### config.mk
export PLATFORM = asap7
export DESIGN_NAME = parity_frame_tx_flat
export DESIGN_NICKNAME = d
export VERILOG_FILES = /design/src/rtl/parity_pkg.sv /design/src/rtl/parity_frame_tx_if.sv /design/src/rtl/bit_timer.sv /design/src/rtl/parity_frame_tx.sv /design/src/flat_wrapper.sv
export SDC_FILE = /design/constraint.sdc
export NUM_CORES = 1
export LEC_CHECK = 0
export BUFFER_PORTS_ARGS = -buffer_cell BUFx2_ASAP7_75t_R
export CAP_MARGIN = 0
export CORE_MARGIN = 1
export CORE_UTILIZATION = 30
export CORNER = TC
export CTS_CLUSTER_DIAMETER = 15
export CTS_CLUSTER_SIZE = 10
export DETAILED_ROUTE_END_ITERATION = 8
export HOLD_SLACK_MARGIN = 15.0
export PLACE_DENSITY = 0.6
export SYNTH_ARGS = -nofsm -noshare
export SYNTH_HDL_FRONTEND = slang
export SYNTH_SLANG_ARGS = --single-unit
### constraint.sdc
# times in ps, capacitances in fF
create_clock -name clk -period 205 [get_ports clk]
set_input_delay 41 -clock clk [delete_from_list [all_inputs] [get_ports clk]]
set_output_delay 41 -clock clk [all_outputs]
set_load 5 [all_outputs]
### src/rtl/parity_pkg.sv
// Shared types and line levels for the parity frame transmitter and its future receiver.
package parity_pkg;

    typedef enum logic [2:0] {
        IDLE,
        START,
        DATA,
        PARITY,
        STOP
    } tx_state_t;

    localparam logic START_BIT  = 1'b0;
    localparam logic STOP_BIT   = 1'b1;
    localparam logic IDLE_LEVEL = 1'b1;

endpackage

### src/rtl/parity_frame_tx_if.sv
// Valid/ready word handshake between the parallel parity logic and the serialiser.
interface parity_frame_tx_if #(
    parameter int DATA_W = 4
);
    logic [DATA_W-1:0] data_in;
    logic              odd_sel;
    logic              data_valid;
    logic              data_ready;

    modport master (
        output data_in,
        output odd_sel,
        output data_valid,
        input  data_ready
    );

    modport slave (
        input  data_in,
        input  odd_sel,
        input  data_valid,
        output data_ready
    );
endinterface

### src/rtl/bit_timer.sv
// Free-running bit-period counter: tick marks the last clock of a bit, pre_tick the one before it.
module bit_timer #(
    parameter int CLKS_PER_BIT = 4
) (
    input  logic clk,
    input  logic rst,
    input  logic clear,
    output logic tick,
    output logic pre_tick
);
    localparam int TW = (CLKS_PER_BIT > 1) ? $clog2(CLKS_PER_BIT) : 1;

    logic [TW-1:0] count;

    assign tick = (count == TW'(CLKS_PER_BIT - 1));

    // With a one-clock bit every cycle is both the last and the one before the last.
    generate
        if (CLKS_PER_BIT == 1) begin : g_single
            assign pre_tick = 1'b1;
        end else begin : g_multi
            assign pre_tick = (count == TW'(CLKS_PER_BIT - 2));
        end
    endgenerate

    always_ff @(posedge clk or posedge rst) begin
        if (rst) begin
            count <= '0;
        end else if (clear || tick) begin
            count <= '0;
        end else begin
            count <= count + TW'(1);
        end
    end
endmodule

### src/rtl/parity_frame_tx.sv
// Serialises one data word per frame: start bit, data LSB first, parity bit, stop bit.
module parity_frame_tx
    import parity_pkg::*;
#(
    parameter int DATA_W       = 4,
    parameter int CLKS_PER_BIT = 4
) (
    input  logic                  clk,
    input  logic                  rst,
    parity_frame_tx_if.slave      up,
    output logic                  serial_out,
    output logic                  busy,
    output logic                  frame_done
);
    localparam int IW = (DATA_W > 1) ? $clog2(DATA_W) : 1;

    tx_state_t         state;
    logic [DATA_W-1:0] shift_reg;
    logic [DATA_W-1:0] shifted;
    logic [IW-1:0]     bit_idx;
    logic              parity_bit;
    logic              accept;
    logic              timer_clear;
    logic              tick;
    logic              pre_tick;

    // Ready depends only on the state register, never on data_valid.
    assign up.data_ready = (state == IDLE);
    assign busy          = (state != IDLE);
    assign accept        = up.data_valid && (state == IDLE);
    assign timer_clear   = (state == IDLE);
    assign shifted       = shift_reg >> 1;

    bit_timer #(
        .CLKS_PER_BIT(CLKS_PER_BIT)
    ) u_bit_timer (
        .clk      (clk),
        .rst      (rst),
        .clear    (timer_clear),
        .tick     (tick),
        .pre_tick (pre_tick)
    );

    // frame_done is raised one clock early so it lands in the final stop-bit cycle.
    always_ff @(posedge clk or posedge rst) begin
        if (rst) begin
            state      <= IDLE;
            shift_reg  <= '0;
            bit_idx    <= '0;
            parity_bit <= 1'b0;
            serial_out <= IDLE_LEVEL;
            frame_done <= 1'b0;
        end else begin
            frame_done <= 1'b0;
            case (state)
                IDLE: begin
                    serial_out <= IDLE_LEVEL;
                    if (accept) begin
                        shift_reg  <= up.data_in;
                        parity_bit <= (^up.data_in) ^ up.odd_sel;
                        bit_idx    <= '0;
                        serial_out <= START_BIT;
                        state      <= START;
                    end
                end
                START: begin
                    if (tick) begin
                        serial_out <= shift_reg[0];
                        state      <= DATA;
                    end
                end
                DATA: begin
                    if (tick) begin
                        if (bit_idx == IW'(DATA_W - 1)) begin
                            bit_idx    <= '0;
                            serial_out <= parity_bit;
                            state      <= PARITY;
                        end else begin
                            bit_idx    <= bit_idx + IW'(1);
                            shift_reg  <= shifted;
                            serial_out <= shifted[0];
                        end
                    end
                end
                PARITY: begin
                    if (tick) begin
                        serial_out <= STOP_BIT;
                        frame_done <= (CLKS_PER_BIT == 1);
                        state      <= STOP;
                    end
                end
                STOP: begin
                    if (tick) begin
                        serial_out <= IDLE_LEVEL;
                        state      <= IDLE;
                    end else begin
                        frame_done <= pre_tick;
                    end
                end
                default: begin
                    serial_out <= IDLE_LEVEL;
                    state      <= IDLE;
                end
            endcase
        end
    end
endmodule

### src/flat_wrapper.sv
// flat-port wrapper written by rule: the top's interface ports become plain ports
module parity_frame_tx_flat import parity_pkg::*;
#(
    parameter int DATA_W       = 4,
    parameter int CLKS_PER_BIT = 4
)
  (clk, rst, serial_out, busy, frame_done, up_data_in, up_odd_sel, up_data_valid, up_data_ready);
  parity_frame_tx_if #(.DATA_W(DATA_W)) up_i ();
  input  logic clk;
  input  logic rst;
  output logic serial_out;
  output logic busy;
  output logic frame_done;
  input wire logic [$bits(up_i.data_in)-1:0] up_data_in;
  input wire logic [$bits(up_i.odd_sel)-1:0] up_odd_sel;
  input wire logic [$bits(up_i.data_valid)-1:0] up_data_valid;
  output wire logic [$bits(up_i.data_ready)-1:0] up_data_ready;
  assign up_i.data_in = up_data_in;
  assign up_i.odd_sel = up_odd_sel;
  assign up_i.data_valid = up_data_valid;
  assign up_data_ready = up_i.data_ready;
  parity_frame_tx #(.DATA_W(DATA_W), .CLKS_PER_BIT(CLKS_PER_BIT)) u_core (.clk(clk), .rst(rst), .up(up_i), .serial_out(serial_out), .busy(busy), .frame_done(frame_done));
endmodule
==> results of run 1 <==
logic make-up (layout without fill, tap and decap cells):
kind of cell,Yosys count,in the layout,synth area share [%]
buffers and inverters,15,46,6.82
AO/OA/AOI/OAI,20,20,17.5
XOR/XNOR,6,6,7.76
flip-flops,14,14,42.8
other,1,14,0.353
AND/OR/NAND/NOR,32,32,24.7
cell type report:
class                      count  area, sq um  share of cell area [%]
timing repair buffer          29         2.87                    16.1
clock buffer                   4        0.394                    2.21
tie                           14        0.612                    3.43
multi-input combinational     58         6.68                    37.4
sequential                    14         5.31                    29.8
tap                           46         1.34                    7.52
inverter                      13        0.627                    3.52
metal layers:
layer	global-route usage [%]	part of all wire [%]
M2	10.2	40
M3	8.89	48
M4	1.68	8.8
M5	1.39	2.5
M6	0	0
M7	0	0
worst reg2reg max path, stage delays in order (launching register included):
cell and delay, ps:
DFFASRHQNx1 72, BUFx3 34, AND2x4 24, OA211x2 39, OA211x2 38, AOI21x1 13
worst paths after layout:
path | endpoint | slack [ps] | cells past startpoint
max | u_core.shift_reg[2]$_DFFE_PP0P_ | -34 | 5
min | u_core.state[0]$_DFFE_PP0P_ | 21 | 2
max reg2reg | u_core.shift_reg[2]$_DFFE_PP0P_ | -34 | 5
min reg2reg | u_core.serial_out$_DFFE_PP1P_ | 56 | 1
max in group asynchronous | u_core.serial_out$_DFFE_PP1P_ | 127 | 2
min in group clk | u_core.shift_reg[3]$_DFFE_PP0P_ | 33 | 3
power by group:
part           switching (mW)  leakage, nW  internal [mW]
Clock                  0.0279        0.443         0.0313
Combinational           0.176         11.5          0.225
Sequential             0.0331         2.41          0.130
cells in the mapped netlist:
cell type,number,share of area (%)
OR2x2,1,0.71
AND2x2,8,5.6
AOI22x1,1,1.2
AND4x1,4,3.3
INVx5,1,0.82
AO21x1,5,3.5
AND3x1,2,1.4
AND3x4,1,1.6
NOR2x1,3,2.1
AOI21x1,4,3.8
OR4x1,1,0.82
NOR3x1,1,1.3
NAND2x1,2,1.4
INVx1,12,4.2
OA21x2,3,2.5
AO32x1,1,0.94
DFFASRHQNx1,14,43
OR3x1,9,6.4
XOR2x2,1,1.3
BUFx2,1,0.59
XNOR2x2,5,6.5
TIEHIx1,1,0.35
OAI21x1,1,0.94
BUFx6f,1,1.2
OA211x2,5,4.7
per-stage QoR:
step,util (%),setup TNS (ps),cell area [sq um]
2_1_floorplan,-,-125,13.0
3_3_place_gp,40.8,-151,16.1
3_5_place_dp,40.8,-177,16.1
4_1_cts,44.8,-266,17.7
5_1_grt,45.1,-309,17.8
6_report,45.1,-246,17.8
repair_timing:
item,in CTS,in global routing
hold endpoints to repair,0,0
pin swaps,3,5
setup buffers,5,1
setup endpoints to repair,12,11
resized for setup,17,4
==> results by group, run 1 <==
Outcome
  • Run status: finished, violations left
  • Failing checks: negative setup slack

Yosys
  • Post-Syn Instances: just under 90
  • Syn Std Cell Area: 12.4 sq um
  • Sequential share of the synthesized area: between 40% and 50%
  • Avg Cell Area, Syn: 0.141 sq um
  • Ys Warns: 1
  • Synth Register Bits: 14
  • Distinct cells, synth: 25

STA
  • RSZ-0062 raised after global routing: true
  • Worst Tran Pin Value: 122 ps
  • Final Hold Viols: 0
  • Slew HR: between 60 and 70%
  • Final worst slack: -33.9 ps
  • Setup violations, final: 11
  • Worst hold slack: 21.1 ps
  • Crit share post-route: 117%
  • Min cycle time layout: ~240 ps
  • Fmax: 4.19 GHz
  • Final Skew: 3.15 ps
  • Fin. max-slew vios: 0

Placement
  • DPL Wire Length: 182 um
  • Placed insts: 169
  • I/O Buffers: 11
  • Final GP Congestion: around 0.47
  • Post-place setup slack: -29.1 ps

Critical path
  • Crit path max fanout: 7
  • RR Startpoint: u_core.state[2]$_DFFE_PP0P_
  • CP Launch Type: flop
  • CP top delay family: compound AO/OA/AOI/OAI gates
  • Critical path arrival: 265 ps
  • Worst path max stage delay: 72 ps
  • Crit Path Class: flop to flop
  • Critical-path top delay cell: DFFASRHQNx1
  • CP most frequent cell: OA211x2
  • CP cell instances: BUFx3, AND2x4, OA211x2, OA211x2, AOI21x1
  • Worst setup EP type: flop
  • Critical path launch point: u_core.state[2]$_DFFE_PP0P_
  • Critical path data required time: ~230 ps
  • WP buf/inv: 1

Pwr
  • Peak supply drop: 8780 uV
  • Total chip power: 0.624 mW
  • PD cells: 35,000 mW/mm^2
  • Leakage: 14.3 nW

Cells and area
  • Share of layout cells above drive strength 1: 46.2%
  • Non-filler cells, final: 178
  • Most frequent cells in the layout: 14 x DFFASRHQNx1, 14 x TIEHIx1, 12 x INVx1, 12 x BUFx2, 12 x BUFx3
  • Antenna cells: 0
  • Layout Area Growth over Synthesis: 43.9%
  • Filler cell count: 197
  • Max FFs per register: 4
  • Final #Nets: approximately 140

Clock network
  • Clock root buffer: BUFx2
  • Cts bufs inserted: 3
  • Hold-fix buffer count after cts: 0
  • Clk sink count: 14
  • CTS tree: done
  • H-tree depth reported by CTS: 1
  • Clock buffer depth: 2
  • Clock Pin Slew Worst Setup and Hold Paths: 28 ps
  • Clock Latency Late Sink: 43 ps

Global route
  • Global Route Usage Sum: under 10%
  • Pin count of the biggest net entering global routing: 15
  • Grt ovf: 0
  • First-pass GRT wire length: approximately 400 um
  • Vias in the first global route: 885

Floorplanning
  • Core Region: roughly 40 sq um
  • DIE WIDTH: ~8.4 um
  • FP Rows: 23
  • Initial Utilization: between 30% and 40%
  • Die Y: 8.43 um
  • Die Area: 71.0 sq um
  • I/O pins: 12

Routing
  • Avg WL per Cell: ~1.3 um
  • M3 WL: 114 um
  • Drt pass-1 iters: 2
  • Via count: a little over 900
  • M2 WL: 96 um
  • Wire length on M4: 21 um
  • DRT Wirelength: 239 um
  • 1st-iter DRT viols: 17
  • ANT nets after route: 0
  • Remaining DRCs: 0
  • Vias per inst: 5.19

Job
  • Maxcap violations: 0

Min path
  • Hold WC Path Type: input pin to asynchronous set/reset pin
No activity file was read; power rests on OpenSTA's default activity.
==> run 2: changes to the inputs <==
--- a/config.mk
+++ b/config.mk
@@ -8,13 +8,14 @@
 export BUFFER_PORTS_ARGS = -buffer_cell BUFx2_ASAP7_75t_R
 export CAP_MARGIN = 0
 export CORE_MARGIN = 1
-export CORE_UTILIZATION = 30
+export CORE_UTILIZATION = 51
 export CORNER = TC
 export CTS_CLUSTER_DIAMETER = 15
 export CTS_CLUSTER_SIZE = 10
 export DETAILED_ROUTE_END_ITERATION = 8
 export HOLD_SLACK_MARGIN = 15.0
-export PLACE_DENSITY = 0.6
+export PLACE_DENSITY = 0.86
+export SLEW_MARGIN = 5
 export SYNTH_ARGS = -nofsm -noshare
 export SYNTH_HDL_FRONTEND = slang
 export SYNTH_SLANG_ARGS = --single-unit
==> run 2 against run 1 <==
  * The run still ends with negative setup slack unresolved
  * Sequential power about the same
  * Hold slack worse by 1.1 ps
  * Critical path depth unchanged
  * Cell area up 2.3%
  * Core utilization up 37 points
  * Power up 6.6%
  * Critical path type is now flop to primary output
  * Largest power group unchanged
  * Highest routed layer unchanged
==> results by group, run 2 (synthesized netlist as in run 1, its figures left out) <==
Critical path
  • CP Launch Type: flop
  • Crit path max fanout: 7
  • Critical path data required time: about 160 ps
  • Worst R2R Setup Slack: -34 ps
  • CP cell instances: BUFx6f, AND3x4, INVx5, BUFx6f, BUFx6f
  • Worst path max stage delay: slightly above 60 ps
  • Worst setup EP type: primary output
  • Crit Path Class: flop to primary output
  • Critical-path top delay cell: DFFASRHQNx1
  • Critical path arrival: 202 ps
  • CP most frequent cell: BUFx6f

Routing
  • Avg WL per Cell: 1.50 um
  • Vias per inst: 5.81
  • Drt pass-1 iters: 3
  • Remaining DRCs: 0
  • Via count: 1,000
  • ANT nets after route: 0
  • DRT Wirelength: 258 um
  • 1st-iter DRT viols: 33

Clock network
  • Hold-fix buffer count after cts: 0
  • Clock root buffer: BUFx2
  • Cts bufs inserted: 3
  • Clock Latency Late Sink: 43 ps
  • CTS tree: done
  • Clock buffer depth: 2
  • Clock Pin Slew Worst Setup and Hold Paths: 27 ps
  • H-tree depth reported by CTS: 1
  • Clk sink count: 14

Placement
  • Cell area after placement: about 16 sq um
  • I/O Buffers: 11
  • Final GP Congestion: 0.474
  • Post-place setup slack: -24.8 ps
  • Placed insts: ~160
  • DPL Wire Length: 179 um

Cells and area
  • Layout Area Growth over Synthesis: 47.2%
  • Final #Nets: 147
  • Share of layout cells above drive strength 1: 48.6%
  • Antenna cells: 0
  • Non-filler cells, final: roughly 170
  • Max FFs per register: 4
  • Final instance area: about 18 sq um
  • Most frequent cells in the layout: 14 x DFFASRHQNx1, 14 x TIEHIx1, 13 x BUFx6f, 13 x BUFx3

Floorplanning
  • I/O pins: 12
  • Initial Utilization: between 50% and 60%
  • Die Y: ~7 um
  • FP Rows: 17
  • Core Region: 22.3 sq um
  • DIE WIDTH: 6.93 um
  • Die Area: ~48 sq um

STA
  • Min cycle time layout: between 200 and 250 ps
  • Setup violations, final: 11
  • Crit share post-route: 118%
  • Slew HR: 62.8%
  • Worst hold slack: 20.0 ps
  • Final worst slack: -37.8 ps
  • Final Skew: 2.88 ps
  • Final Hold Viols: 0
  • RSZ-0062 raised after global routing: true
  • Fin. max-slew vios: 0
  • Fmax: 4.12 GHz
  • Worst Tran Pin Value: approximately 120 ps

Global route
  • First-pass GRT wire length: 406 um
  • Grt ovf: 0
  • Global Route Usage Sum: around 6.5%
  • Vias in the first global route: 892
  • Pin count of the biggest net entering global routing: 15

Pwr
  • PD cells: around 36,000 mW/mm^2
  • Peak supply drop: 15,000 uV
  • Leakage: 16.0 nW
  • Total chip power: 0.664 mW

Job
  • Maxcap violations: 0

Min path
  • Hold WC Path Type: input pin to asynchronous set/reset pin

Outcome
  • Failing checks: negative setup slack
  • Run status: finished, violations left
run 2: where the power goes:
group	internal [mW]	total, mW	switching, mW
logic	0.253	0.445	0.192
clock network	0.0313	0.0592	0.0279
registers	0.130	0.161	0.0305
total	0.415	0.664	0.250
run 2: through the flow:
stage               util [%]  setup TNS [ps]
floorplan                  -            -125
CTS                     78.1            -233
detailed placement      70.8            -145
finish                  81.8            -285
global placement        70.8            -121
global route            81.8            -317
run 2: final cells by class:
class / count / area [sq um]
clock buffer: 4 / 0.394
fill: 92 / 4.07
inverter: 13 / 0.627
multi-input combinational: 58 / 6.62
sequential: 14 / 5.31
tap: 34 / 0.991
tie: 14 / 0.612
timing repair buffer: 35 / 3.69
run 2: path summary, 6_finish.rpt:
path / from / to / cells after the start
min: rst / u_core.shift_reg[0]$_DFFE_PP0P_ / 2
max reg2reg: u_core.state[1]$_DFFE_PP0P_ / u_core.shift_reg[0]$_DFFE_PP0P_ / 5
max in group asynchronous: rst / u_core.serial_out$_DFFE_PP1P_ / 2
max: u_core.state[2]$_DFFE_PP0P_ / busy / 5
min reg2reg: u_core.serial_out$_DFFE_PP1P_ / u_core.serial_out$_DFFE_PP1P_ / 1
min in group clk: up_data_in[3] / u_core.shift_reg[3]$_DFFE_PP0P_ / 3
run 2: worst max-delay path: cells and delay by family, from the launching register on:
kind	cells	cell delay, ps
buffers and inverters	4	65
AND/OR/NAND/NOR	1	29
flip-flops	1	62
run 2: layer usage:
layer	track usage (%)	wire, um	up-vias
M5	1.14	2	0
M3	13.7	132	68
M4	2.83	27	5
M7	0	0	-
M6	0	0	0
M2	14.1	95	544
M1	-	-	383
run 2: timing repair:
item                                    4_1_cts  5_1_grt
resized for setup                            17        5
setup buffers                                 5        6
pin swaps                                     9        2
endpoints found under the setup margin       11       11
